File: src/rtl/apb_pkg.sv
// Shared types and default widths for the APB requester bridge.
// Struct widths follow the default AWIDTH/DWIDTH.
package apb_pkg;

  localparam int APB_AWIDTH = 8;
  localparam int APB_DWIDTH = 32;

  typedef enum logic [1:0] {
    IDLE   = 2'd0,
    SETUP  = 2'd1,
    ACCESS = 2'd2
  } apb_state_e;

  typedef struct packed {
    logic                  write;
    logic [APB_AWIDTH-1:0] addr;
    logic [APB_DWIDTH-1:0] wdata;
  } apb_cmd_t;

  typedef struct packed {
    logic [APB_DWIDTH-1:0] rdata;
    logic                  err;
  } apb_rsp_t;

endpackage

File: src/rtl/apb_wait_timer.sv
// Counts ACCESS wait states. Flags expiry on the wait cycle that
// brings the count up to the limit.
module apb_wait_timer #(
  parameter int CWIDTH = 8
) (
  input  logic              clk,
  input  logic              rst,
  input  logic              clear,
  input  logic              enable,
  input  logic [CWIDTH-1:0] limit,
  output logic              expired
);

  logic [CWIDTH-1:0] count;

  always_ff @(posedge clk or negedge rst) begin
    if (!rst) begin
      count <= '0;
    end else if (clear) begin
      count <= '0;
    end else if (enable) begin
      count <= count + CWIDTH'(1);
    end
  end

  // The limit is at least 1, so the subtraction never underflows.
  assign expired = enable && (count == (limit - CWIDTH'(1)));

endmodule

File: src/rtl/apb_master_bridge.sv
// Converts valid/ready commands into APB SETUP/ACCESS transfers and
// returns one response per command, aborting stalled transfers.
//
// state  | meaning
// IDLE   | no transfer; ready to accept a command
// SETUP  | p_sel=1, p_en=0 for one cycle
// ACCESS | p_sel=1, p_en=1 until p_ready or wait-state timeout
module apb_master_bridge
  import apb_pkg::*;
#(
  parameter int AWIDTH  = APB_AWIDTH,
  parameter int DWIDTH  = APB_DWIDTH,
  parameter int TIMEOUT = 16
) (
  input  logic              clk,
  input  logic              rst,
  input  logic              cmd_valid,
  output logic              cmd_ready,
  input  logic              cmd_write,
  input  logic [AWIDTH-1:0] cmd_addr,
  input  logic [DWIDTH-1:0] cmd_wdata,
  output logic              rsp_valid,
  output logic [DWIDTH-1:0] rsp_rdata,
  output logic              rsp_err,
  output logic              p_sel,
  output logic              p_en,
  output logic              p_write,
  output logic [AWIDTH-1:0] addr,
  output logic [DWIDTH-1:0] wdata,
  input  logic [DWIDTH-1:0] rdata,
  input  logic              p_ready
);

  localparam logic [7:0] LIMIT = 8'(TIMEOUT);

  apb_state_e state, state_nxt;
  logic       load;
  logic       done;
  logic       abort;
  logic       expired;

  apb_wait_timer #(.CWIDTH(8)) u_timer (
    .clk    (clk),
    .rst    (rst),
    .clear  (state == SETUP),
    .enable ((state == ACCESS) && !p_ready),
    .limit  (LIMIT),
    .expired(expired)
  );

  // Select/enable decode straight from state so reset drops them at once.
  assign p_sel     = (state != IDLE);
  assign p_en      = (state == ACCESS);
  assign cmd_ready = (state == IDLE) | ((state == ACCESS) & p_ready);

  always_ff @(posedge clk or negedge rst) begin
    if (!rst) begin
      state <= IDLE;
    end else begin
      state <= state_nxt;
    end
  end

  always_comb begin
    state_nxt = state;
    load      = 1'b0;
    done      = 1'b0;
    abort     = 1'b0;
    case (state)
      IDLE: begin
        if (cmd_valid) begin
          load      = 1'b1;
          state_nxt = SETUP;
        end
      end
      SETUP: state_nxt = ACCESS;
      ACCESS: begin
        // Completion takes priority over an expiring timer.
        if (p_ready) begin
          done = 1'b1;
          if (cmd_valid) begin
            load      = 1'b1;
            state_nxt = SETUP;
          end else begin
            state_nxt = IDLE;
          end
        end else if (expired) begin
          abort     = 1'b1;
          state_nxt = IDLE;
        end
      end
      default: state_nxt = IDLE;
    endcase
  end

  always_ff @(posedge clk or negedge rst) begin
    if (!rst) begin
      p_write   <= 1'b0;
      addr      <= '0;
      wdata     <= '0;
      rsp_valid <= 1'b0;
      rsp_rdata <= '0;
      rsp_err   <= 1'b0;
    end else begin
      rsp_valid <= done | abort;
      if (load) begin
        p_write <= cmd_write;
        addr    <= cmd_addr;
        wdata   <= cmd_wdata;
      end
      if (done) begin
        rsp_rdata <= p_write ? '0 : rdata;
        rsp_err   <= 1'b0;
      end else if (abort) begin
        rsp_rdata <= '0;
        rsp_err   <= 1'b1;
      end
    end
  end

endmodule

File: config.mk
export PLATFORM = asap7
export DESIGN_NAME = apb_master_bridge
export DESIGN_NICKNAME = d
export VERILOG_FILES = /design/src/rtl/apb_pkg.sv /design/src/rtl/apb_wait_timer.sv /design/src/rtl/apb_master_bridge.sv
export SDC_FILE = /design/constraint.sdc
export NUM_CORES = 1
export LEC_CHECK = 0
export BUFFER_PORTS_ARGS = -buffer_cell BUFx4_ASAP7_75t_R
export CAP_MARGIN = 10
export CORE_ASPECT_RATIO = 0.6
export CORE_MARGIN = 1
export CORE_UTILIZATION = 55
export CORNER = WC
export DETAILED_ROUTE_END_ITERATION = 10
export GPL_TIMING_DRIVEN = 0
export HOLD_SLACK_MARGIN = 2.0
export PLACE_DENSITY = 0.86
export SETUP_SLACK_MARGIN = 30.0
export SLEW_MARGIN = 20
export SYNTH_ARGS = -nofsm -noshare
export SYNTH_HDL_FRONTEND = slang
export SYNTH_SLANG_ARGS = --single-unit
File: constraint.sdc
# times in ps, capacitances in fF
create_clock -name clk -period 690 [get_ports clk]
set_clock_uncertainty 20 [all_clocks]
set_input_delay 138 -clock clk [delete_from_list [all_inputs] [get_ports clk]]
set_output_delay 138 -clock clk [all_outputs]
set_load 1 [all_outputs]
==> summary.txt, run 1 <==
Setup path
  – Worst setup EP type: output pin
  – Crit start category: flip-flop
  – FF-to-FF path depth: 5
  – WP data arrival: 365 ps
  – Critical path startpoint: state[1]
  – Largest stage delay on the critical path: 85 ps
  – Crit-path cells: BUFx3 > INVx2 > NAND2x1 > INVx2 > BUFx4
  – Slowest cell on crit path: DFFASRHQNx1
  – CP required: 532 ps
  – Reg-to-reg slack, setup: 244 ps
  – Worst R2R Start: u_timer.count[0]
  – Kind of critical path: flip-flop to output pin
  – RR Endpoint: rsp_rdata[2]
  – Top delay family on crit path: buffers and inverters
  – CP dominant cell by count: INVx2
  – Critical-path maximum fanout: 9
  – Crit path buf inv count: 4

Routing
  – WL M2: 428 µm
  – DR WL M3: 583 µm
  – Via-to-Cell Ratio: 6.36
  – DR iter-0 viols: 212
  – WL per Instance: 1.80 µm
  – Residual DRC: 0
  – Highest Signal Layer: M5
  – Routed via count: 4368
  – Drt first pass iters: 4
  – Antenna Nets Post-Route: 0
  – WL M4: 144 µm
  – Post-Route WL: 1240 µm

Floorplan
  – Die area: 148 µm²
  – Die W: 15.0 µm
  – Placement row count: 28
  – Die Ht: 9.82 µm
  – Starting Density: 57.2%
  – Core Area: 98.0 µm²
  – I/O Pins: 155

Power and ir drop
  – P_leak: 790 nW
  – Power per cell area: 5030 nW/µm²
  – VDD IR-drop max: 1.66 mV
  – Total power: 0.398 mW

STA
  – Final period util: 75.8%
  – Setup-failing EPs final: 0
  – FMAX: 1910 MHz
  – Max_slew headroom: 66.4%
  – Slew Viols, Final: 0
  – Unrepaired setup endpoints after global routing: false
  – Worst-margin pin slew: 108 ps
  – Hold Fails Final Rpt: 0
  – Setup WS post-layout: 167 ps
  – Setup TNS: 0 ps
  – Minimum clock period: 523 ps

CTS
  – Clk sinks: 85
  – Clock buffer count from CTS: 9
  – H-tree levels: 3
  – CTS root buf: BUFx4
  – Hold Buf Count CTS: 0
  – CTS tree: done
  – Post-cts resize count: 0
  – Clk Latency, worst-skew pair: 92 ps
  – Max Root-Sink Buffers: 2
  – Clk pin slew, worst setup/hold paths: 36 ps
  – # Post-CTS Setup Buffers: 0

Layout
  – Filler cells: 473
  – Layout cell share with drive strength beyond 1: 36.9%
  – Post-layout nets: 704
  – Area grow syn2layout: 41.4%
  – # diodes: 0

Min path
  – Hold Path Class: input pin to async pin

Synth
  – Complex-gate fraction of the synthesized area: 17.1%
  – Yosys reg bits: 85
  – Sequential area share after synthesis: 57.5%
  – Cell variety after synth: 22
  – Largest family of logic cells by synthesized area: compound AO/OA/AOI/OAI gates
  – Area of the mapped netlist: 56.1 µm²
  – Simple-gate area share of the yosys netlist: 15.6%
  – Post-Syn Instances: 376
  – Post-synthesis adder-cell area fraction: 0%
  – Xor and xnor area share after synthesis: 0.286%
  – Yosys synthesis warning count: 1
  – Synthesized area per cell: 0.149 µm²

Global route
  – GRT overflow: 0
  – Global-route wire length before repair: 2010 µm
  – Vias in the first global route: 4098
  – Pin count of the biggest net entering global routing: 86
  – Total track usage: 10.6%

Place
  – Detailed placer's ending HPWL: 967 µm
  – Post-Place Worst Slack: 234 ps
  – Port buffer count: 154
  – Routability cong.: 0.584

Outcome
  – Status: complete, no violations

Run
  – Total of max-cap violations: 0
worst register-to-register path, stage by stage (launching register included):
cell and delay [ps]:
DFFASRHQNx1 121, OR4x1 86, OR4x1 78, AND2x4 42, BUFx3 40, AO221x1 52
placed cells by master, fill, tap and decap left out, types with 2 or more instances in the layout:
cell type	count
OR3x1	2
OAI21x1	3
TIEHIx1	85
NAND2x1	4
OA211x2	2
INVx4	2
OA21x2	2
DFFASRHQNx1	85
INVx1	84
NOR2x1	44
OR4x1	3
AO21x1	46
AO221x1	32
AND2x2	34
OR5x1	2
BUFx2	13
AND3x1	7
BUFx16f	2
INVx2	2
BUFx3	8
BUFx4	162
worst max path at each step:
stage | depth (start not counted) | to | slack [ps]
floorplan | 4 | u_timer.count[6] | 276
detailed placement | 7 | wdata[10] | 234
CTS | 3 | p_en | 164
global route | 5 | p_en | 147
finish | 5 | p_en | 167
global placement | 7 | wdata[11] | 240
synth_stat cells:
cell         instances  area share, %
INVx2                2           0.21
AO22x1               1           0.23
AND2x2              34            5.3
NOR2x1              44            6.9
OR4x1                3           0.55
OR5x1                2           0.42
AND2x4               1           0.26
AO221x1             32            8.3
AO21x1              46            7.2
OAI21x1              3           0.62
BUFx2               11            1.4
OR3x1                2           0.31
AND3x1               7            1.1
XOR2x2               1           0.29
BUFx3                8            1.2
OA211x2              2           0.42
OR2x2                1           0.16
TIEHIx1              1          0.078
OA21x2               2           0.36
NAND2x1              4           0.62
INVx1               84            6.6
DFFASRHQNx1         85             57
layer usage:
| layer | track usage, % | vias to the layer above |
|---|---|---|
| M3 | 20.1 | 394 |
| M5 | 4.26 | 0 |
| M2 | 24.5 | 2247 |
| M4 | 3.61 | 112 |
| M7 | 0 | - |
| M1 | - | 1615 |
| M6 | 0 | 0 |
power by group:
group | internal (mW) | leakage, nW | switching [mW]
Clock | 0.0269 | 24.9 | 0.0365
Combinational | 0.104 | 556 | 0.0682
Sequential | 0.146 | 209 | 0.0163
cell families after synthesis:
kind of cell	Yosys count
flip-flops	85
buffers and inverters	105
other	1
XOR/XNOR	1
AO/OA/AOI/OAI	86
AND/OR/NAND/NOR	98
metrics by stage:
| step | area [µm²] | hold slack, ps | std cells | util, % |
|---|---|---|---|---|
| 2_1_floorplan | 59.7 | 80.8 | 460 | - |
| 3_3_place_gp | 77.1 | 83.3 | 670 | 78.7 |
| 3_5_place_dp | 77.1 | 85.6 | 670 | 78.7 |
| 4_1_cts | 78.6 | 59.9 | 685 | 80.2 |
| 5_1_grt | 79.3 | 11.7 | 687 | 80.9 |
| 6_report | 79.3 | 19.8 | 687 | 80.9 |
sequential cells by signal, indices dropped and copies added, names as in the netlist:
signal	cells
rsp_rdata	32
u_timer.count	8
rsp_valid	1
wdata	32
rsp_err	1
p_write	1
state	2
addr	8
area by class of cell:
cell class | instances | area, µm² | share of cell area [%]
Multi-Input combinational cell | 185 | 18.5 | 23.3
Tie cell | 85 | 3.72 | 4.69
Clock buffer | 12 | 1.27 | 1.60
Inverter | 86 | 3.79 | 4.78
Sequential cell | 85 | 32.2 | 40.7
Clock inverter | 3 | 0.248 | 0.313
Timing Repair Buffer | 156 | 16.4 | 20.7
Buffer | 19 | 1.50 | 1.89
Tap cell | 56 | 1.63 | 2.06
(Power assumes the default switching activity.)
==> run 2: changes to the inputs <==
--- a/config.mk
+++ b/config.mk
@@ -5,16 +5,17 @@
 export SDC_FILE = /design/constraint.sdc
 export NUM_CORES = 1
 export LEC_CHECK = 0
+export ABC_AREA = 1
 export BUFFER_PORTS_ARGS = -buffer_cell BUFx4_ASAP7_75t_R
 export CAP_MARGIN = 10
 export CORE_ASPECT_RATIO = 0.6
 export CORE_MARGIN = 1
-export CORE_UTILIZATION = 55
+export CORE_UTILIZATION = 47
 export CORNER = WC
 export DETAILED_ROUTE_END_ITERATION = 10
 export GPL_TIMING_DRIVEN = 0
 export HOLD_SLACK_MARGIN = 2.0
-export PLACE_DENSITY = 0.86
+export PLACE_DENSITY = 0.77
 export SETUP_SLACK_MARGIN = 30.0
 export SLEW_MARGIN = 20
 export SYNTH_ARGS = -nofsm -noshare
==> constraint.sdc (replaced) <==
# times in ps, capacitances in fF
create_clock -name clk -period 433 [get_ports clk]
set_clock_uncertainty 20 [all_clocks]
set_input_delay 86.6 -clock clk [delete_from_list [all_inputs] [get_ports clk]]
set_output_delay 86.6 -clock clk [all_outputs]
set_load 1 [all_outputs]
==> summary.txt, run 2 <==
Global route
  – Pin count of the biggest net entering global routing: 86 (unchanged)
  – Total track usage: 9.33% (was 10.6%)
  – Global-route wire length before repair: 2140 µm (was 2010 µm)
  – GRT overflow: 0 (unchanged)
  – Vias in the first global route: 4290 (was 4098)

Layout
  – Layout cell share with drive strength beyond 1: 39.0% (was 36.9%)
  – Post-layout nets: 767 (was 704)
  – Area grow syn2layout: 54.9% (was 41.4%)
  – Multi-input gate area: 23.8 µm² (was 18.5 µm²)
  – Commonest non-fill, non-tap cell in the layout: BUFx4 (unchanged)
  – Area taken by flip-flops and latches: 32.2 µm² (unchanged)
  – Commonest cells after routing, fill and taps aside: BUFx4 (158), DFFASRHQNx1 (85), TIEHIx1 (85) (was BUFx4 (162), DFFASRHQNx1 (85), TIEHIx1 (85))
  – Finished Layout Cells: 758 (was 687)
  – Filler cells: 573 (was 473)
  – Largest registers: rsp_rdata x32, wdata x32 (unchanged)
  – # diodes: 0 (unchanged)

Synth
  – Biggest area consumer among synthesized cells: DFFASRHQNx1 (unchanged)
  – Sequential area share after synthesis: 52.9% (was 57.5%)
  – Cell variety after synth: 22 (unchanged)
  – FFs w/ async S/R, synth: 100% (unchanged)
  – Post-synth top cells: DFFASRHQNx1 (85), INVx1 (83), OAI21x1 (76) (was DFFASRHQNx1 (85), INVx1 (84), AO21x1 (46))
  – Yosys synthesis warning count: 1 (unchanged)
  – Yosys reg bits: 85 (unchanged)
  – Post-Syn Instances: 393 (was 376)
  – Post-synth top area share: 52.9% (was 57.5%)
  – Area of the mapped netlist: 60.9 µm² (was 56.1 µm²)
  – Synth area leaders: DFFASRHQNx1 (53%), OAI21x1 (15%), NAND3x1 (9.0%), NAND2x1 (7.3%), INVx1 (6.0%) (was DFFASRHQNx1 (57%), AO221x1 (8.3%), AO21x1 (7.2%), NOR2x1 (6.9%), INVx1 (6.6%))
  – Predominant post-synthesis flop cell: DFFASRHQNx1 (unchanged)
  – Synthesized area per cell: 0.155 µm² (was 0.149 µm²)
  – Most common cell in the netlist: DFFASRHQNx1 (unchanged)

CTS
  – Clk Latency, worst-skew pair: 93 ps (was 92 ps)
  – Max Root-Sink Buffers: 2 (unchanged)
  – Clk pin slew, worst setup/hold paths: 36 ps (about the same)
  – CTS root buf: BUFx4 (unchanged)
  – Clock buffer count from CTS: 9 (unchanged)
  – Clk sinks: 85 (unchanged)
  – CTS tree: done (unchanged)
  – H-tree levels: 3 (unchanged)

STA
  – Slew Viols, Final: 0 (unchanged)
  – Hold Fails Final Rpt: 0 (unchanged)
  – Unrepaired setup endpoints after global routing: true (was false)
  – Minimum clock period: 472 ps
  – Worst-margin pin slew: 128 ps (was 108 ps)
  – Setup TNS: -619 ps (was 0 ps)
  – Max_slew headroom: 60.1% (was 66.4%)
  – FMAX: 2120 MHz
  – Setup WS post-layout: -38.8 ps (was 167 ps)
  – Final period util: 109%
  – Setup-failing EPs final: 50 (was 0)

Place
  – Routability cong.: 0.564 (was 0.584)
  – Detailed placer's ending HPWL: 1030 µm (was 967 µm)
  – Port buffer count: 154 (unchanged)
  – Dpl cells: 695 (was 670)

Floorplan
  – I/O Pins: 155 (unchanged)
  – Die area: 180 µm² (was 148 µm²)
  – Core Area: 126 µm² (was 98.0 µm²)
  – Starting Density: 48.1% (was 57.2%)
  – Placement row count: 32 (was 28)
  – Die Ht: 10.8 µm (was 9.82 µm)
  – Die W: 16.7 µm (was 15.0 µm)

Setup path
  – Critical path startpoint: state[1] (unchanged)
  – CP required: 326 ps (was 532 ps)
  – Kind of critical path: flip-flop to output pin (unchanged)
  – Worst R2R Start: state[1] (was u_timer.count[0])
  – Crit start category: flip-flop (unchanged)
  – Worst setup EP type: output pin (unchanged)
  – WP data arrival: 365 ps (about the same)
  – Critical-path maximum fanout: 2 (was 9)

Routing
  – Post-Route WL: 1450 µm (was 1240 µm)
  – WL M2: 519 µm (was 428 µm)
  – Routed via count: 4611 (was 4368)
  – DR iter-0 viols: 93 (was 212)
  – Via-to-Cell Ratio: 6.08 (was 6.36)
  – Drt first pass iters: 2 (was 4)
  – DR WL M3: 656 µm (was 583 µm)
  – Antenna Nets Post-Route: 0 (unchanged)
  – Residual DRC: 0 (unchanged)
  – WL M4: 196 µm (was 144 µm)
  – WL per Instance: 1.91 µm (was 1.80 µm)

Power and ir drop
  – P_leak: 1120 nW (was 790 nW)
  – VDD IR-drop max: 3.03 mV (was 1.66 mV)
  – Power per cell area: 7720 nW/µm² (was 5030 nW/µm²)

Outcome
  – Failing checks: negative setup slack
  – Status: finished with violations (was complete, no violations)

Min path
  – Hold Path Class: input pin to flip-flop (was input pin to async pin)
  – Hold_sp: cmd_addr[1]

Run
  – Total of max-cap violations: 0 (unchanged)
[run 2: critical path, cell delays in order (launching register included)]
cell	delay (ps)
DFFASRHQNx1	97
BUFx6f	35
INVx3	10
AND3x1	37
BUFx6f	28
INVx4	9
AND2x4	25
INVx2	10
BUFx6f	21
[run 2: metrics by stage]
stage / area (µm²) / power [mW] / util [%] / worst slack (ps) / hold WS, ps
2_1_floorplan: 64.5 / 0.411 / - / 48.8 / 38.4
3_3_place_gp: 82.1 / 0.548 / 64.9 / 24.0 / 61.7
3_5_place_dp: 82.1 / 0.553 / 65.0 / 14.1 / 61.9
4_1_cts: 86.0 / 0.689 / 68.0 / -40.8 / 7.00
5_1_grt: 94.3 / 0.755 / 74.6 / -55.4 / 2.33
6_report: 94.3 / 0.728 / 74.6 / -38.8 / 8.01
[run 2: metal layers]
metal / part of all wire, % / GRT usage [%] / vias to the layer above
M1: - / - / 1710
M2: 36 / 21.4 / 2463
M3: 45 / 16.2 / 343
M4: 14 / 5.52 / 95
M5: 5.1 / 3.09 / 0
M6: 0 / 0 / 0
M7: 0 / 0 / -
[run 2: cells by family (layout without fill, tap and decap cells)]
family	Yosys count	after routing	share of synthesized area (%)
flip-flops	85	85	52.9
other	1	85	0.0719
AO/OA/AOI/OAI	89	89	16.9
buffers and inverters	109	326	10.1
AND/OR/NAND/NOR	109	109	20.0
[run 2: layout make-up]
type	instances	share of cell area [%]
Clock inverter	1	0.0928
Timing Repair Buffer	202	23.6
Tap cell	64	1.98
Tie cell	85	3.94
Multi-Input combinational cell	198	25.2
Inverter	86	4.11
Clock buffer	14	2.03
Buffer	23	4.83
Sequential cell	85	34.2
[run 2: final timing paths]
| check | slack (ps) | cells after the start | end |
|---|---|---|---|
| setup reg to reg | -20 | 10 | wdata[22] |
| min in group asynchronous | 9 | 3 | wdata[26] |
| max in group asynchronous | 293 | 4 | wdata[6] |
| setup / recovery | -39 | 8 | cmd_ready |
| hold / removal | 8 | 3 | addr[1] |
| hold reg to reg | 60 | 1 | wdata[3] |
[run 2: repair_timing]
item                                    CTS  global route
setup buffers                            11            14
hold buffers                              0            10
hold endpoints to repair                  0            26
endpoints found under the setup margin   36            76
pin swaps                                 2             9
cloned                                    2             9
gates resized for setup                  34            98
[run 2: power breakdown]
group	internal, mW	switching [mW]
Clock	0.0664	0.0605
Sequential	0.239	0.0454
Combinational	0.184	0.131
Total	0.490	0.237
==> run 3: changes to the inputs <==
--- a/config.mk
+++ b/config.mk
@@ -9,7 +9,6 @@
 export BUFFER_PORTS_ARGS = -buffer_cell BUFx4_ASAP7_75t_R
 export CAP_MARGIN = 10
 export CORE_ASPECT_RATIO = 0.6
-export CORE_MARGIN = 1
 export CORE_UTILIZATION = 47
 export CORNER = WC
 export DETAILED_ROUTE_END_ITERATION = 10
==> constraint.sdc (replaced) <==
# times in ps, capacitances in fF
create_clock -name clk -period 433 [get_ports clk]
set_clock_uncertainty 20 [all_clocks]
set_input_delay 64.95 -clock clk [delete_from_list [all_inputs] [get_ports clk]]
set_output_delay 64.95 -clock clk [all_outputs]
set_load 1 [all_outputs]
==> summary.txt, run 3 (synthesis results as in run 2) <==
Global route
  – Total track usage: 9.89% (was 9.33%)
  – GRT overflow: 0 (unchanged)
  – Vias in the first global route: 4686 (was 4290)
  – Pin count of the biggest net entering global routing: 86 (unchanged)
  – Global-route wire length before repair: 2280 µm (was 2140 µm)

Outcome
  – Status: finished with violations (unchanged)
  – Failing checks: negative setup slack (unchanged)

Setup path
  – CP dominant cell by count: BUFx6f (unchanged)
  – Kind of critical path: flip-flop to output pin (unchanged)
  – CP required: 348 ps (was 326 ps)
  – Crit-path cells: BUFx6f > INVx3 > AND3x1 > BUFx6f > INVx4 > AND2x4 > INVx2 > BUFx6f (unchanged)
  – Worst R2R Start: state[1] (unchanged)
  – Largest stage delay on the critical path: 97 ps (about the same)
  – Top delay family on crit path: buffers and inverters (unchanged)
  – RR Endpoint: wdata[31] (was wdata[22])
  – Slowest cell on crit path: DFFASRHQNx1 (unchanged)
  – Crit path buf inv count: 6 (unchanged)
  – WP data arrival: 364 ps (was 365 ps)
  – FF-to-FF path depth: 9 (was 10)
  – Reg-to-reg slack, setup: -12 ps (was -20 ps)
  – Critical-path maximum fanout: 2 (unchanged)
  – Worst setup EP type: output pin (unchanged)
  – Crit start category: flip-flop (unchanged)

Power and ir drop
  – Power per cell area: 7400 nW/µm² (was 7720 nW/µm²)
  – VDD IR-drop max: 2.93 mV (was 3.03 mV)
  – P_leak: 1190 nW (was 1120 nW)

Routing
  – DR iter-0 viols: 95 (was 93)
  – WL M4: 184 µm (was 196 µm)
  – Residual DRC: 0 (unchanged)
  – Via-to-Cell Ratio: 5.99 (was 6.08)
  – Antenna Nets Post-Route: 0 (unchanged)
  – Routed via count: 4941 (was 4611)
  – DR WL M3: 753 µm (was 656 µm)
  – Drt first pass iters: 4 (was 2)
  – WL M2: 543 µm (was 519 µm)
  – WL per Instance: 1.88 µm (was 1.91 µm)
  – Post-Route WL: 1550 µm (was 1450 µm)

STA
  – FMAX: 2230 MHz (was 2120 MHz)
  – Setup WS post-layout: -16.1 ps (was -38.8 ps)
  – Unrepaired setup endpoints after global routing: true (unchanged)
  – Hold Fails Final Rpt: 0 (unchanged)
  – Max_slew headroom: 67.3% (was 60.1%)
  – Final period util: 104% (was 109%)
  – Minimum clock period: 449 ps (was 472 ps)
  – Setup-failing EPs final: 21 (was 50)
  – Worst-margin pin slew: 105 ps (was 128 ps)
  – Hold_ws: 6.91 ps (was 8.01 ps)
  – Slew Viols, Final: 0 (unchanged)

Layout
  – Post-route cell area: 100 µm² (was 94.3 µm²)
  – Area grow syn2layout: 64.9% (was 54.9%)
  – Layout cell share with drive strength beyond 1: 46.9% (was 39.0%)
  – Largest registers: rsp_rdata x32, wdata x32 (unchanged)
  – # diodes: 0 (unchanged)
  – Commonest non-fill, non-tap cell in the layout: BUFx4 (unchanged)
  – Commonest cells after routing, fill and taps aside: BUFx4 (160), BUFx2 (93), DFFASRHQNx1 (85), TIEHIx1 (85), INVx1 (82) (was BUFx4 (158), DFFASRHQNx1 (85), TIEHIx1 (85))
  – Filler cells: 524 (was 573)
  – Post-layout nets: 834 (was 767)
  – Finished Layout Cells: 825 (was 758)

Floorplan
  – Placement row count: 32 (unchanged)
  – Die W: 16.7 µm (unchanged)
  – Core Area: 126 µm² (unchanged)
  – Starting Density: 48.1% (unchanged)
  – Die area: 180 µm² (unchanged)
  – Die Ht: 10.8 µm (unchanged)
  – I/O Pins: 155 (unchanged)

Place
  – Port buffer count: 154 (unchanged)
  – Routability cong.: 0.564 (unchanged)
  – DP Area: 82.1 µm² (unchanged)
  – Post-Place Worst Slack: 14.1 ps (unchanged)
  – Dpl cells: 695 (unchanged)
  – Detailed placer's ending HPWL: 1030 µm (unchanged)

CTS
  – Clk pin slew, worst setup/hold paths: 41 ps (was 36 ps)
  – Max Root-Sink Buffers: 2 (unchanged)
  – Clk Latency, worst-skew pair: 92 ps (was 93 ps)
  – Clk sinks: 85 (unchanged)
  – CTS tree: done (unchanged)
  – H-tree levels: 3 (unchanged)
  – CTS root buf: BUFx4 (unchanged)
  – Clock buffer count from CTS: 9 (unchanged)

Min path
  – WHS Endpoint: wdata[27] (was addr[1])
  – Hold Path Class: input pin to flip-flop (unchanged)
  – Hold_sp: cmd_wdata[27] (was cmd_addr[1])
  – Hold depth: 4 (was 3)

Run
  – Total of max-cap violations: 0 (unchanged)
[run 3: timing repair]
action                                  4_1_cts  5_1_grt
gates cloned                                  2        8
endpoints found under the hold margin        99       19
setup buffers                                10       16
endpoints found under the setup margin       35       76
gates resized for setup                      33      114
hold buffers                                 74        3
pin swaps                                     2       12
[run 3: worst max path at each step]
| stage | slack, ps | to | start | depth (start not counted) |
|---|---|---|---|---|
| 2_1_floorplan | 49 | rsp_rdata[10] | u_timer.count[5] | 6 |
| 5_1_grt | -32 | cmd_ready | state[1] | 8 |
| 6_report | -16 | cmd_ready | state[1] | 8 |
| 3_5_place_dp | 14 | rsp_rdata[19] | state[0] | 6 |
| 3_3_place_gp | 24 | rsp_rdata[14] | u_timer.count[5] | 6 |
| 4_1_cts | -19 | cmd_ready | state[1] | 8 |
[run 3: metal layers]
metal / global-route usage [%] / share of wire (%)
M2: 22.1 / 35
M3: 18.7 / 49
M4: 4.96 / 12
M5: 2.97 / 4.4
M6: 0 / 0
M7: 0 / 0
[run 3: final cells by class]
class	count	area (µm²)	share of cell area, %
flip-flops and latches	85	32.2	32.1
well taps	64	1.87	1.86
clock inverters	1	0.0875	0.0872
plain buffers	23	4.75	4.74
inverters	86	3.88	3.87
clock buffers	14	1.91	1.90
tie cells	85	3.72	3.71
repair buffers	269	26.9	26.9
multi-input cells	198	25.0	24.9
[run 3: power by group]
part	switching (mW)	internal [mW]
Combinational	0.138	0.192
Clock	0.0599	0.0665
Sequential	0.0457	0.239
Total	0.243	0.498
[run 3: tightest hold or removal path, stage by stage]
cell and delay, ps:
BUFx2 23, BUFx4 38, NAND2x2 14, OAI21x1 10
[run 3: metrics by stage]
step	setup TNS, ps	utilization, %	power (mW)
after floorplan	0	-	0.411
after global placement	0	64.9	0.548
after detailed placement	0	65.0	0.553
after CTS	-19.2	72.2	0.697
after global routing	-324	79.4	0.768
final	-108	79.4	0.742
